--- src/rtl/fetch_stage_if.sv ---
// Instruction-memory port of the fetch stage: one request/acknowledge channel.
// Handshake: the master raises imemReq_Out with a stable imemAddr_Out and holds both
// until the slave pulses imemAck_In with imemData_In valid in that same cycle;
// requests are never withdrawn, and an ack seen while imemReq_Out is low is ignored.
interface fetch_stage_if;
   logic        imemReq_Out;
   logic [63:0] imemAddr_Out;
   logic        imemAck_In;
   logic [31:0] imemData_In;

   modport master (output imemReq_Out, output imemAddr_Out,
                   input  imemAck_In,  input  imemData_In);
   modport slave  (input  imemReq_Out, input  imemAddr_Out,
                   output imemAck_In,  output imemData_In);
endinterface

--- src/rtl/fetch_stage.sv ---
// LEGv8 instruction-fetch stage: owns the PC, talks to a variable-latency
// instruction memory and feeds IF/ID, honouring stalls and branch redirects.
module fetch_stage #(
   parameter logic [63:0] RESET_PC = 64'h0
) (
   input  logic                 clock_In,
   input  logic                 reset_In,
   input  logic                 stall_In,
   input  logic                 branchTaken_In,
   input  logic [63:0]          branchTarget_In,
   fetch_stage_if.master        imem,
   output logic [31:0]          instr_Out,
   output logic [63:0]          pcOut_Out,
   output logic                 valid_Out,
   output logic [1:0]           state_dbg_Out
);

   typedef enum logic [1:0] {
      S_REQ  = 2'd0,
      S_HOLD = 2'd1,
      S_DROP = 2'd2
   } state_t;

   state_t      state_q, state_d;
   logic [63:0] pc_q, pc_d;
   logic [31:0] hold_q, hold_d;
   logic [63:0] pend_q, pend_d;
   logic [31:0] instr_q, instr_d;
   logic [63:0] pc_out_q, pc_out_d;
   logic        valid_q, valid_d;

   logic        req;
   logic        ack_eff;
   logic [63:0] target;

   // Request is gated by reset so it drops the instant reset asserts.
   assign req     = reset_In && (state_q != S_HOLD);
   assign ack_eff = imem.imemAck_In && req;
   assign target  = {branchTarget_In[63:2], 2'b00};

   assign imem.imemReq_Out  = req;
   assign imem.imemAddr_Out = pc_q;
   assign instr_Out         = instr_q;
   assign pcOut_Out         = pc_out_q;
   assign valid_Out         = valid_q;
   assign state_dbg_Out     = state_q;

   always_comb begin
      state_d  = state_q;
      pc_d     = pc_q;
      hold_d   = hold_q;
      pend_d   = pend_q;
      instr_d  = instr_q;
      pc_out_d = pc_out_q;
      valid_d  = valid_q;
      case (state_q)
         S_REQ: begin
            if (branchTaken_In) begin
               valid_d = 1'b0;
               if (ack_eff) begin
                  pc_d = target;
               end else begin
                  pend_d  = target;
                  state_d = S_DROP;
               end
            end else if (ack_eff) begin
               if (stall_In) begin
                  hold_d  = imem.imemData_In;
                  state_d = S_HOLD;
               end else begin
                  instr_d  = imem.imemData_In;
                  pc_out_d = pc_q;
                  valid_d  = 1'b1;
                  pc_d     = pc_q + 64'd4;
               end
            end else if (!stall_In) begin
               valid_d = 1'b0;
            end
         end
         S_HOLD: begin
            if (branchTaken_In) begin
               pc_d    = target;
               valid_d = 1'b0;
               state_d = S_REQ;
            end else if (!stall_In) begin
               instr_d  = hold_q;
               pc_out_d = pc_q;
               valid_d  = 1'b1;
               pc_d     = pc_q + 64'd4;
               state_d  = S_REQ;
            end
         end
         S_DROP: begin
            // The outstanding fetch is stale; only its ack lets us move to the redirect.
            valid_d = 1'b0;
            if (ack_eff) begin
               pc_d    = branchTaken_In ? target : pend_q;
               state_d = S_REQ;
            end else if (branchTaken_In) begin
               pend_d = target;
            end
         end
         default: state_d = S_REQ;
      endcase
   end

   always_ff @(posedge clock_In or negedge reset_In) begin
      if (!reset_In) begin
         state_q  <= S_REQ;
         pc_q     <= RESET_PC;
         hold_q   <= 32'h0;
         pend_q   <= 64'h0;
         instr_q  <= 32'h0;
         pc_out_q <= 64'h0;
         valid_q  <= 1'b0;
      end else begin
         state_q  <= state_d;
         pc_q     <= pc_d;
         hold_q   <= hold_d;
         pend_q   <= pend_d;
         instr_q  <= instr_d;
         pc_out_q <= pc_out_d;
         valid_q  <= valid_d;
      end
   end

endmodule

--- src/flat_wrapper.sv ---
// flat-port wrapper written by rule: the top's interface ports become plain ports
module fetch_stage_flat 
#(
   parameter logic [63:0] RESET_PC = 64'h0
)
  (clock_In, reset_In, stall_In, branchTaken_In, branchTarget_In, instr_Out, pcOut_Out, valid_Out, state_dbg_Out, imem_imemReq_Out, imem_imemAddr_Out, imem_imemAck_In, imem_imemData_In);
  fetch_stage_if imem_i ();
  input  logic clock_In;
  input  logic reset_In;
  input  logic stall_In;
  input  logic branchTaken_In;
  input  logic [63:0] branchTarget_In;
  output logic [31:0] instr_Out;
  output logic [63:0] pcOut_Out;
  output logic valid_Out;
  output logic [1:0] state_dbg_Out;
  output wire logic [$bits(imem_i.imemReq_Out)-1:0] imem_imemReq_Out;
  output wire logic [$bits(imem_i.imemAddr_Out)-1:0] imem_imemAddr_Out;
  input wire logic [$bits(imem_i.imemAck_In)-1:0] imem_imemAck_In;
  input wire logic [$bits(imem_i.imemData_In)-1:0] imem_imemData_In;
  assign imem_imemReq_Out = imem_i.imemReq_Out;
  assign imem_imemAddr_Out = imem_i.imemAddr_Out;
  assign imem_i.imemAck_In = imem_imemAck_In;
  assign imem_i.imemData_In = imem_imemData_In;
  fetch_stage #(.RESET_PC(RESET_PC)) u_core (.clock_In(clock_In), .reset_In(reset_In), .stall_In(stall_In), .branchTaken_In(branchTaken_In), .branchTarget_In(branchTarget_In), .imem(imem_i), .instr_Out(instr_Out), .pcOut_Out(pcOut_Out), .valid_Out(valid_Out), .state_dbg_Out(state_dbg_Out));
endmodule
--- config.mk ---
export PLATFORM = ihp-sg13g2
export DESIGN_NAME = fetch_stage_flat
export DESIGN_NICKNAME = d
export VERILOG_FILES = /design/src/rtl/fetch_stage_if.sv /design/src/rtl/fetch_stage.sv /design/src/flat_wrapper.sv
export SDC_FILE = /design/constraint.sdc
export NUM_CORES = 1
export LEC_CHECK = 0
export BUFFER_PORTS_ARGS = -buffer_cell sg13g2_buf_2
export CAP_MARGIN = 20
export CORE_UTILIZATION = 57
export CTS_BUF_LIST = sg13g2_buf_4 sg13g2_buf_8
export DETAILED_ROUTE_END_ITERATION = 10
export HOLD_SLACK_MARGIN = 0.15
export PLACE_DENSITY = 0.84
export SYNTH_ARGS = -nofsm -noshare
export SYNTH_HDL_FRONTEND = slang
export SYNTH_SLANG_ARGS = --single-unit
--- constraint.sdc ---
create_clock -name clock_In -period 2.45 [get_ports clock_In]
set_clock_uncertainty 0.1 [all_clocks]
set_input_delay 0.245 -clock clock_In [delete_from_list [all_inputs] [get_ports clock_In]]
set_output_delay 0.245 -clock clock_In [all_outputs]
set_load 0.01 [all_outputs]
==> results.json, run 1 <==
{
  "status": "completed",
  "postCtsResizedCells": 0,
  "finish.net_count": 1733,
  "max_slew.worst_pin.slew_ns": 0.569,
  "totalPowerFinal_uw": 12600,
  "worst_r2r_path_depth": 6,
  "reg2reg_to": "u_core.imem.imemAddr_Out[60]",
  "yosys.cell_count.top_type": "sg13g2_dfrbpq_1",
  "grt_antenna_before_repair": 0,
  "worst_hold_slack_ns": 0.176,
  "grt.total_usage": 0.131,
  "clock_path_buffers": 3,
  "drt_pre_antenna_iters": 5,
  "crit_required_ns": 2.51,
  "synth_area_per_cell_um2": 19.6,
  "hold_viol": 0,
  "die_height_um": 236,
  "detailed_route_via_count": 11100,
  "setup.reg_to_reg.worst_slack_ns": 0.29,
  "synth_cell_type_count": 30,
  "layout.core_utilization": 0.723,
  "finalSetupTns_ns": 0,
  "clock_sinks": 259,
  "drv_fanout": 0,
  "critical_path_end_type": "flip-flop",
  "cp_slowest_stage_delay_ns": 0.43,
  "global_route_overflow": 0,
  "timing.critical_path.slowest_stage_cell": "sg13g2_nor3_1",
  "vdd_ir_drop_max_uv": 8830,
  "post_synth_inst_count": 1179,
  "timing.critical_path.cells": "and4_1 -> nand4_1 -> nor3_1 -> nand4_1 -> nor4_1 -> nand3b_1",
  "design.core.area_um2": 39400,
  "totalWireLength_um": 56600,
  "syn-cell-area_um2": 23100,
  "yosysWarningCount": 1,
  "drt.antenna.violating_nets": 0,
  "ys_ff_latch": 259,
  "crit_type": "reg -> reg",
  "areaGrowthSynthToFinish_pct": 23.5,
  "final.fill_count": 1592,
  "post_route_cells_drive_above_1_share": 0.202,
  "netlist.top_cell.by_area": "sg13g2_dfrbpq_1",
  "achievable-frequency_ghz": 0.462,
  "ys_top_cells_by_count": "259 x sg13g2_dfrbpq_1, 206 x sg13g2_mux2_1, 96 x sg13g2_buf_1, 91 x sg13g2_o21ai_1, 66 x sg13g2_a21oi_1",
  "path_max_fanout": 8,
  "hold_path_end": "u_core.pend_q[1]",
  "clk_pin_slew_worst_paths_ns": 0.03,
  "cts_buffers": 42,
  "rr_startpoint": "u_core.imem.imemAddr_Out[26]",
  "n_antenna_cell": 0,
  "first_global_vias": 11100,
  "period_minus_slack_ns": 2.16,
  "grt_first_pass_wirelength_um": 84700,
  "drt_drc_violations_left": 0,
  "worstSetupStartpointType": "flip-flop",
  "finalSetupViolCount": 0,
  "grt_setup_unrepaired": "no",
  "worstSkewPairLatency_ns": 0.29,
  "post_drt_wl_per_cell_um": 34.5,
  "avgViaCountPerCell": 6.75,
  "grt_max_degree": 9,
  "post-dp-hpwl_um": 41100,
  "die_area_um2": 55800,
  "cp_common_cell": "sg13g2_nand4_1",
  "floorplan.io_pins": 265,
  "cts_tree": "done",
  "dr.first_iter.drc_count": 871,
  "tapCellCount": 0,
  "floorplan.initialDensity": 0.585,
  "post_synthesis_sequential_area_ratio": 0.550,
  "floorplan.die.width_um": 236,
  "clock_tree.root_cell": "sg13g2_buf_8",
  "post-route-period-util": 0.883,
  "worst_ep_arrival_time_ns": 2.22,
  "power.leakage_uw": 0.924,
  "synth.top_cell.area_share": 0.550,
  "maxCapViolations": 0,
  "power-per-cell-area_nw_per_um2": 443,
  "total_nets_after_synthesis": 1280,
  "hold_depth": 1,
  "largest_cells_by_area_after_synthesis": "sg13g2_dfrbpq_1 55%, sg13g2_mux2_1 16%, sg13g2_o21ai_1 3.6%",
  "timing.hold.worst.class": "reg -> reg",
  "portBuffers": 262,
  "synthFlopType": "sg13g2_dfrbpq_1",
  "worst_hold_launch": "u_core.pend_q[1]",
  "slew_headroom": 0.773,
  "cts_max_level": 3,
  "maxSlewViolCount": 0,
  "place_congestion": 0.548,
  "fp-row-count": 52
}
## timing repair
action / in CTS / in global routing
hold endpoints to repair: 162 / 0
hold buffers: 96 / 0
setup buffers: 0 / 0
## kinds of logic (layout without fill, tap and decap cells)
family,after synthesis,count (layout),share of synthesized area
buffers and inverters,142,602,0.0474
and+or+nand+nor,325,325,0.130
DFF,259,259,0.550
AOI/OAI and AO/OA,236,236,0.104
muxes,206,206,0.162
xor gates and xnor gates,11,11,0.00692
## where the power goes
group	switching, uW	internal (uW)
Clock	1120	1500
Sequential	604	7140
Combinational	1090	1170
## critical path, delay by kind of cell, from the launching register on
family	cells	cell delay, ns
simple gates	6	1.62
flops	1	0.31
## worst max-delay path by stage
stage | from | to | slack (ns) | depth (start not counted)
after floorplan | u_core.imem.imemAddr_Out[4] | u_core.imem.imemAddr_Out[58] | 0.70 | 10
after global placement | reset_In | u_core.imem.imemAddr_Out[52] | 0.41 | 9
after detailed placement | u_core.imem.imemAddr_Out[3] | u_core.imem.imemAddr_Out[53] | 0.38 | 9
after CTS | u_core.imem.imemAddr_Out[3] | u_core.imem.imemAddr_Out[53] | 0.36 | 9
after global routing | u_core.imem.imemAddr_Out[26] | u_core.imem.imemAddr_Out[60] | 0.21 | 6
final | u_core.imem.imemAddr_Out[26] | u_core.imem.imemAddr_Out[60] | 0.29 | 6
## stage by stage
step	instances	setup WS (ns)	cell area, um2
after detailed placement	1492	0.377	25800
after CTS	1639	0.358	28500
after global routing	1639	0.210	28500
final	1639	0.287	28500
after global placement	1490	0.409	25800
after floorplan	1179	0.697	23100
## routing by layer
layer / wire length, um / part of all wire / vias to the layer above / GRT usage
Metal1: - / - / 5343 / -
Metal4: 2190 / 0.039 / 2 / 0.00265
Metal5: 13 / 0.00023 / - / 0
Metal2: 30800 / 0.54 / 5294 / 0.343
Metal3: 23600 / 0.42 / 419 / 0.193
## registers in the layout, indices dropped and copies added, names as in the netlist
signal and count:
u_core.instr_Out 32, u_core.imem.imemAddr_Out 64, u_core.valid_Out 1, u_core.state_dbg_Out 2
u_core.pcOut_Out 64, u_core.hold_q 32, u_core.pend_q 64
## cell type report
| cell class | count | area (um2) | area share |
|---|---|---|---|
| clock buffer | 50 | 1180 | 0.0414 |
| inverter | 26 | 142 | 0.00496 |
| timing repair buffer | 525 | 5200 | 0.182 |
| multi-input combinational | 778 | 9300 | 0.326 |
| sequential | 259 | 12700 | 0.445 |
| clock inverter | 1 | 7.26 | 0.000254 |
## layout by cell type (no fill, tap or decap)
| cell type | instances |
|---|---|
| sg13g2_a21o_1 | 17 |
| sg13g2_a21o_2 | 1 |
| sg13g2_a21oi_1 | 66 |
| sg13g2_a221oi_1 | 24 |
| sg13g2_a22oi_1 | 37 |
| sg13g2_and2_1 | 18 |
| sg13g2_and3_1 | 16 |
| sg13g2_and4_1 | 14 |
| sg13g2_buf_1 | 153 |
| sg13g2_buf_2 | 274 |
| sg13g2_buf_4 | 1 |
| sg13g2_buf_8 | 51 |
| sg13g2_dfrbpq_1 | 259 |
| sg13g2_dlygate4sd3_1 | 96 |
| sg13g2_inv_1 | 26 |
| sg13g2_inv_2 | 1 |
| sg13g2_mux2_1 | 206 |
| sg13g2_nand2_1 | 57 |
| sg13g2_nand2b_1 | 17 |
| sg13g2_nand3_1 | 44 |
| sg13g2_nand3b_1 | 1 |
| sg13g2_nand4_1 | 26 |
| sg13g2_nor2_1 | 63 |
| sg13g2_nor2b_1 | 29 |
| sg13g2_nor3_1 | 24 |
| sg13g2_nor4_1 | 6 |
| sg13g2_nor4_2 | 3 |
| sg13g2_o21ai_1 | 91 |
| sg13g2_or3_1 | 2 |
| sg13g2_or4_1 | 5 |
| sg13g2_xnor2_1 | 3 |
| sg13g2_xor2_1 | 8 |
Note: power is estimated with default switching activity, not from simulation.
==> inputs of run 2 (changes only) <==
--- a/config.mk
+++ b/config.mk
@@ -7,8 +7,10 @@
 export LEC_CHECK = 0
 export BUFFER_PORTS_ARGS = -buffer_cell sg13g2_buf_2
 export CAP_MARGIN = 20
+export CORE_MARGIN = 30
 export CORE_UTILIZATION = 57
 export CTS_BUF_LIST = sg13g2_buf_4 sg13g2_buf_8
+export CTS_CLUSTER_SIZE = 8
 export DETAILED_ROUTE_END_ITERATION = 10
 export HOLD_SLACK_MARGIN = 0.15
 export PLACE_DENSITY = 0.84
==> run 2 against run 1 <==
Clock-buffer cell count shrank 1. Routed wire length grew 10%. Critical path type is now in -> reg. Critical path depth grew 5. Flip-flop and latch count is the same.
==> results.json, run 2 (synthesis results as in run 1) <==
{
  "status": "completed",
  "totalPowerFinal_uw": 12700,
  "post-route-period-util": 0.871,
  "timing.hold.worst.class": "reg -> reg",
  "grt_setup_unrepaired": "no",
  "power-per-cell-area_nw_per_um2": 443,
  "areaGrowthSynthToFinish_pct": 24.2,
  "grt_max_degree": 9,
  "first_global_vias": 11400,
  "p_clk_frac": 0.207,
  "period_minus_slack_ns": 2.14,
  "achievable-frequency_ghz": 0.468,
  "pwr-share-seq": 0.610,
  "vdd_ir_drop_max_uv": 8880,
  "postCtsResizedCells": 0,
  "floorplan.io_pins": 265,
  "totalWireLength_um": 62400,
  "cts_tree": "done",
  "drt_pre_antenna_iters": 5,
  "global_route_overflow": 0,
  "netSwitchingFraction": 0.229,
  "place_congestion": 0.579,
  "n_antenna_cell": 0,
  "post_route_cells_drive_above_1_share": 0.204,
  "cts_buffers": 42,
  "slew_headroom": 0.799,
  "dr.first_iter.drc_count": 889,
  "dp_slack_ns": 0.375,
  "hold_viol": 0,
  "cp_common_cell": "sg13g2_buf_1",
  "clock_sinks": 259,
  "clk_pin_slew_worst_paths_ns": 0.03,
  "post-dp-hpwl_um": 44800,
  "maxSlewViolCount": 0,
  "net-switching-power_uw": 2900,
  "path_max_fanout": 8,
  "clock_tree.root_cell": "sg13g2_buf_8",
  "cts_max_level": 3,
  "crit_required_ns": 2.49,
  "finalSetupTns_ns": 0,
  "cp_slowest_stage_delay_ns": 0.38,
  "post_drt_wl_per_cell_um": 37.8,
  "detailed_route_via_count": 11400,
  "maxCapViolations": 0,
  "design.core.area_um2": 40200,
  "finish.net_count": 1746,
  "floorplan.die.width_um": 261,
  "avgViaCountPerCell": 6.92,
  "drv_fanout": 0,
  "grt_first_pass_wirelength_um": 91400,
  "critical_path_end_type": "flip-flop",
  "die_height_um": 261,
  "post_cts_setup_buffers": 0,
  "grt.total_usage": 0.116,
  "post-route-cell-area_um2": 28700,
  "power.leakage_uw": 0.959,
  "combinationalPowerShare": 0.183,
  "timing.critical_path.slowest_stage_cell": "sg13g2_dlygate4sd3_1",
  "floorplan.initialDensity": 0.574,
  "worst_ep_arrival_time_ns": 2.17,
  "clock_path_buffers": 3,
  "portBuffers": 262,
  "max_slew.worst_pin.slew_ns": 0.505,
  "finalSetupViolCount": 0,
  "fp-row-count": 53,
  "timing.critical_path.cells": "dlygate4sd3_1 -> buf_2 -> buf_1 -> inv_1 -> buf_2 -> buf_1 -> buf_1 -> o21ai_1 -> nor4_1 -> a221oi_1 -> o21ai_1",
  "die_area_um2": 68200,
  "setup_slack_ns": 0.315,
  "layout_common_cells": "275 x sg13g2_buf_2, 259 x sg13g2_dfrbpq_1, 206 x sg13g2_mux2_1",
  "most_common_cell_after_layout_fill_and_taps_aside": "sg13g2_buf_2",
  "dpl_cell_area_um2": 25900,
  "worstSetupStartpointType": "primary input",
  "worstSkewPairLatency_ns": 0.29,
  "hold_buffers_post_cts": 95,
  "tapCellCount": 0,
  "drt_drc_violations_left": 0,
  "p_int_uw": 9800,
  "drt.antenna.violating_nets": 0,
  "grt_antenna_before_repair": 1,
  "crit_type": "in -> reg"
}
[run 2: layout make-up]
| type | instances | area, um2 |
|---|---|---|
| Timing Repair Buffer | 538 | 5370 |
| Clock inverter | 1 | 10.9 |
| Clock buffer | 49 | 1160 |
| Sequential cell | 259 | 12700 |
| Multi-Input combinational cell | 778 | 9300 |
| Inverter | 26 | 142 |
| Fill cell | 1663 | 11500 |
[run 2: path summary, 6_finish.rpt]
path,start,end,slack [ns],cells past startpoint
setup / recovery,branchTaken_In,u_core.imem.imemAddr_Out[17],0.31,11
hold / removal,u_core.pend_q[0],u_core.pend_q[0],0.17,1
min in group asynchronous,reset_In,u_core.pcOut_Out[22],0.26,2
hold reg to reg,u_core.pend_q[0],u_core.pend_q[0],0.17,1
max in group asynchronous,reset_In,u_core.pcOut_Out[50],0.86,6
setup reg to reg,u_core.imem.imemAddr_Out[4],u_core.imem.imemAddr_Out[28],0.35,7
[run 2: per-layer routing]
metal | global-route usage | up-vias | wire (um)
Metal2 | 0.302 | 5525 | 33100
Metal3 | 0.173 | 506 | 26100
Metal5 | 0.000501 | - | 157
Metal1 | - | 5378 | -
Metal4 | 0.00275 | 12 | 3060
[run 2: worst max-delay path: cells and delay by family]
kind / cells / cell delay, ns
and+or+nand+nor: 1 / 0.13
AOI/OAI and AO/OA: 3 / 0.38
buffers and inverters: 7 / 1.42
[run 2: through the flow]
| stage | hold WS, ns | instances | utilization |
|---|---|---|---|
| floorplan | 0.155 | 1179 | - |
| global placement | 0.165 | 1504 | 0.645 |
| detailed placement | 0.168 | 1506 | 0.646 |
| CTS | 0.162 | 1651 | 0.713 |
| global route | 0.169 | 1651 | 0.713 |
| finish | 0.175 | 1651 | 0.713 |
[run 2: power groups by stage]
stage | logic [uW] | clock network (uW) | registers (uW)
6_report | 2330 | 2620 | 7750
5_1_grt | 2520 | 2770 | 7830
4_1_cts | 2310 | 2570 | 7710
3_5_place_dp | 2190 | 0 | 7750
3_3_place_gp | 2130 | 0 | 7700
2_1_floorplan | 1030 | 0 | 7700
==> inputs of run 3 (changes only) <==
--- a/config.mk
+++ b/config.mk
@@ -5,6 +5,8 @@
 export SDC_FILE = /design/constraint.sdc
 export NUM_CORES = 1
 export LEC_CHECK = 0
+export ABC_AREA = 1
+export ABC_CLOCK_PERIOD_IN_PS = 2450
 export BUFFER_PORTS_ARGS = -buffer_cell sg13g2_buf_2
 export CAP_MARGIN = 20
 export CORE_MARGIN = 30
==> run 3 against run 2 <==
Sequential share of layout area fell by 0.36 points. Synthesized cell count rose by 20%. Setup slack got worse by 0.31 ns. Flip-flop and latch count did not move. Fmax fell by 13%. First-iteration DRC count fell by 10%. Clock-buffer cell count did not move. Global-route usage fell by 0.38 points. Critical endpoint is now u_core.imem.imemAddr_Out[55].
==> results.json, run 3 <==
{
  "p_clk_frac": 0.202,
  "wire_length_on_metal2_um": 30200,
  "synth.top_cell.area_share": 0.556,
  "synth_area_per_cell_um2": 16.1,
  "first_global_vias": 12000,
  "grt_max_degree": 9,
  "slew_headroom": 0.862,
  "avgViaCountPerCell": 6.48,
  "dpl_cell_area_um2": 25900,
  "timing.critical_path.slowest_stage_cell": "sg13g2_dfrbpq_1",
  "rr_startpoint": "u_core.imem.imemAddr_Out[2]",
  "layout_common_cells": "300 x sg13g2_nand2_1, 275 x sg13g2_buf_2, 257 x sg13g2_dfrbpq_1",
  "clock_path_buffers": 3,
  "post_synth_inst_count": 1418,
  "drt.antenna.violating_nets": 0,
  "worst_hold_launch": "u_core.pend_q[0]",
  "grt_first_pass_wirelength_um": 89400,
  "worst_hold_slack_ns": 0.181,
  "post_route_cells_drive_above_1_share": 0.181,
  "clk_pin_slew_worst_paths_ns": 0.03,
  "finalSetupViolCount": 0,
  "ys_top_cells_by_count": "302 x sg13g2_nand2_1, 259 x sg13g2_dfrbpq_1, 217 x sg13g2_o21ai_1, 176 x sg13g2_inv_1, 85 x sg13g2_buf_1",
  "max_slew.worst_pin.slew_ns": 0.345,
  "floorplan.die.width_um": 260,
  "dr_wl_metal4_um": 4320,
  "clock_tree.root_cell": "sg13g2_buf_8",
  "crit_type": "reg -> reg",
  "global_route_overflow": 0,
  "grt_setup_unrepaired": "yes",
  "most_common_cell_after_layout_fill_and_taps_aside": "sg13g2_nand2_1",
  "grt.total_usage": 0.112,
  "netSwitchingFraction": 0.239,
  "cts_buffers": 42,
  "yosys.cell_count.top_type": "sg13g2_nand2_1",
  "critical_path_end_type": "flip-flop",
  "net-switching-power_uw": 3050,
  "post-route-cell-area_um2": 28900,
  "netlist.top_cell.by_area": "sg13g2_dfrbpq_1",
  "crit_required_ns": 2.50,
  "post_drt_wl_per_cell_um": 31.3,
  "portBuffers": 262,
  "synth_cell_type_count": 28,
  "path_max_fanout": 6,
  "combinationalPowerShare": 0.203,
  "syn-cell-area_um2": 22800,
  "p_int_uw": 9710,
  "ys_ff_latch": 259,
  "worst_r2r_path_depth": 19,
  "setup.reg_to_reg.worst_slack_ns": 0.002,
  "totalWireLength_um": 60900,
  "maxSlewViolCount": 0,
  "post-route-period-util": 0.999,
  "worst_ep_arrival_time_ns": 2.50,
  "power-per-cell-area_nw_per_um2": 442,
  "grt_antenna_before_repair": 0,
  "timing.hold.worst.class": "reg -> reg",
  "post-dp-hpwl_um": 45800,
  "drt_pre_antenna_iters": 5,
  "finish.net_count": 2041,
  "drt_drc_violations_left": 0,
  "hold_viol": 0,
  "n_antenna_cell": 0,
  "routed-wl-metal3_um": 26300,
  "die_height_um": 260,
  "timing.critical_path.cells": "nand2_2 -> nor3_2 -> nand4_1 -> nor3_2 -> nand4_1 -> buf_4 -> nor3_2 -> nand4_1 -> buf_2 -> nor3_2 -> nand4_1 -> buf_2 -> buf_2 -> buf_8 -> nor2_2 -> inv_2 -> o21ai_1 -> nand3_1 -> a22oi_1",
  "period_minus_slack_ns": 2.45,
  "pwr-share-seq": 0.595,
  "areaGrowthSynthToFinish_pct": 26.6,
  "floorplan.io_pins": 265,
  "detailed_route_via_count": 12600,
  "hold_depth": 1,
  "post_synthesis_sequential_area_ratio": 0.556,
  "worstSkewPairLatency_ns": 0.29,
  "place_congestion": 0.575,
  "floorplan.initialDensity": 0.582,
  "cts_max_level": 3,
  "power.leakage_uw": 0.873,
  "dr.first_iter.drc_count": 798,
  "total_nets_after_synthesis": 1519,
  "tapCellCount": 0,
  "synthFlopType": "sg13g2_dfrbpq_1",
  "largest_cells_by_area_after_synthesis": "sg13g2_dfrbpq_1 56%, sg13g2_nand2_1 9.6%, sg13g2_o21ai_1 8.6%",
  "cp_slowest_stage_delay_ns": 0.19,
  "clock_sinks": 259,
  "yosysWarningCount": 1,
  "worstSetupStartpointType": "flip-flop",
  "hold_path_end": "u_core.pend_q[0]",
  "design.core.area_um2": 39200,
  "vdd_ir_drop_max_uv": 8710,
  "drv_fanout": 0,
  "maxCapViolations": 0,
  "status": "completed",
  "cts_tree": "done",
  "die_area_um2": 67700,
  "reg2reg_to": "u_core.imem.imemAddr_Out[55]",
  "achievable-frequency_ghz": 0.409,
  "finalSetupTns_ns": 0,
  "fp-row-count": 52
}
[run 3: cell count changes in the layout (fill, tap and decap cells not counted), sizes merged, moves of 15 or more]
cell / change
a21oi: -32
a221oi: +23
and2: -15
and3: -15
buf: +31
inv: +152
mux2: -156
nand2: +246
nand4: -18
nor2: -16
nor2b: -24
o21ai: +126
[run 3: worst max path at each step]
| stage | from | endpoint | depth (start not counted) |
|---|---|---|---|
| final | u_core.imem.imemAddr_Out[2] | u_core.imem.imemAddr_Out[55] | 19 |
| after global routing | u_core.imem.imemAddr_Out[2] | u_core.imem.imemAddr_Out[55] | 19 |
| after CTS | u_core.imem.imemAddr_Out[3] | u_core.imem.imemAddr_Out[57] | 18 |
| after detailed placement | u_core.imem.imemAddr_Out[4] | u_core.imem.imemAddr_Out[57] | 17 |
| after global placement | u_core.imem.imemAddr_Out[3] | u_core.imem.imemAddr_Out[61] | 16 |
| after floorplan | u_core.imem.imemAddr_Out[3] | u_core.imem.imemAddr_Out[61] | 16 |
[run 3: cells by family after synthesis]
logic type	Yosys count	synth area share
flip-flops	259	0.556
buffers and inverters	267	0.0717
AND/OR/NAND/NOR	457	0.157
XOR/XNOR	16	0.0102
multiplexers	50	0.0397
AO/OA/AOI/OAI	369	0.166
[run 3: worst max-delay path: cells and delay by family (launching register included)]
| family | cells | cell delay [ns] |
|---|---|---|
| AO/OA/AOI/OAI | 2 | 0.21 |
| buffers and inverters | 6 | 0.58 |
| flip-flops | 1 | 0.19 |
| AND/OR/NAND/NOR | 11 | 1.23 |
[run 3: final cells by class]
type,count,area (um2)
clock inverters,1,10.9
flip-flops and latches,259,12700
inverters,178,978
multi-input cells,892,8570
fillers,1632,10300
clock buffers,49,1160
repair buffers,567,5500
[run 3: what timing repair did]
item,in CTS,in global routing
cloned,0,0
pin swaps,1,13
resized for setup,1,22
endpoints found under the hold margin,160,0
setup buffers,1,22
endpoints found under the setup margin,5,17
hold buffers,93,0
[run 3: metal layers]
layer | vias to the layer above | global-route usage | part of all wire
Metal5 | - | 0 | 0.00023
Metal4 | 4 | 0.00653 | 0.071
Metal3 | 665 | 0.172 | 0.43
Metal2 | 5927 | 0.283 | 0.50
Metal1 | 6023 | - | -
[run 3: metrics by stage]
stage | worst slack, ns | util | power (uW) | instances
final | 0.00203 | 0.737 | 12800 | 1946
after global routing | -0.154 | 0.737 | 13200 | 1946
after CTS | 0.00252 | 0.730 | 12700 | 1924
after detailed placement | -0.0586 | 0.661 | 10100 | 1780
after global placement | 0.0613 | 0.661 | 9950 | 1780
after floorplan | 0.178 | - | 8750 | 1418
[run 3: power groups by stage]
| stage | clock (uW) | combinational, uW | sequential, uW |
|---|---|---|---|
| 6_report | 2570 | 2600 | 7590 |
| 5_1_grt | 2710 | 2850 | 7670 |
| 4_1_cts | 2560 | 2570 | 7570 |
| 3_5_place_dp | 0 | 2450 | 7620 |
| 3_3_place_gp | 0 | 2380 | 7570 |
| 2_1_floorplan | 0 | 1070 | 7680 |
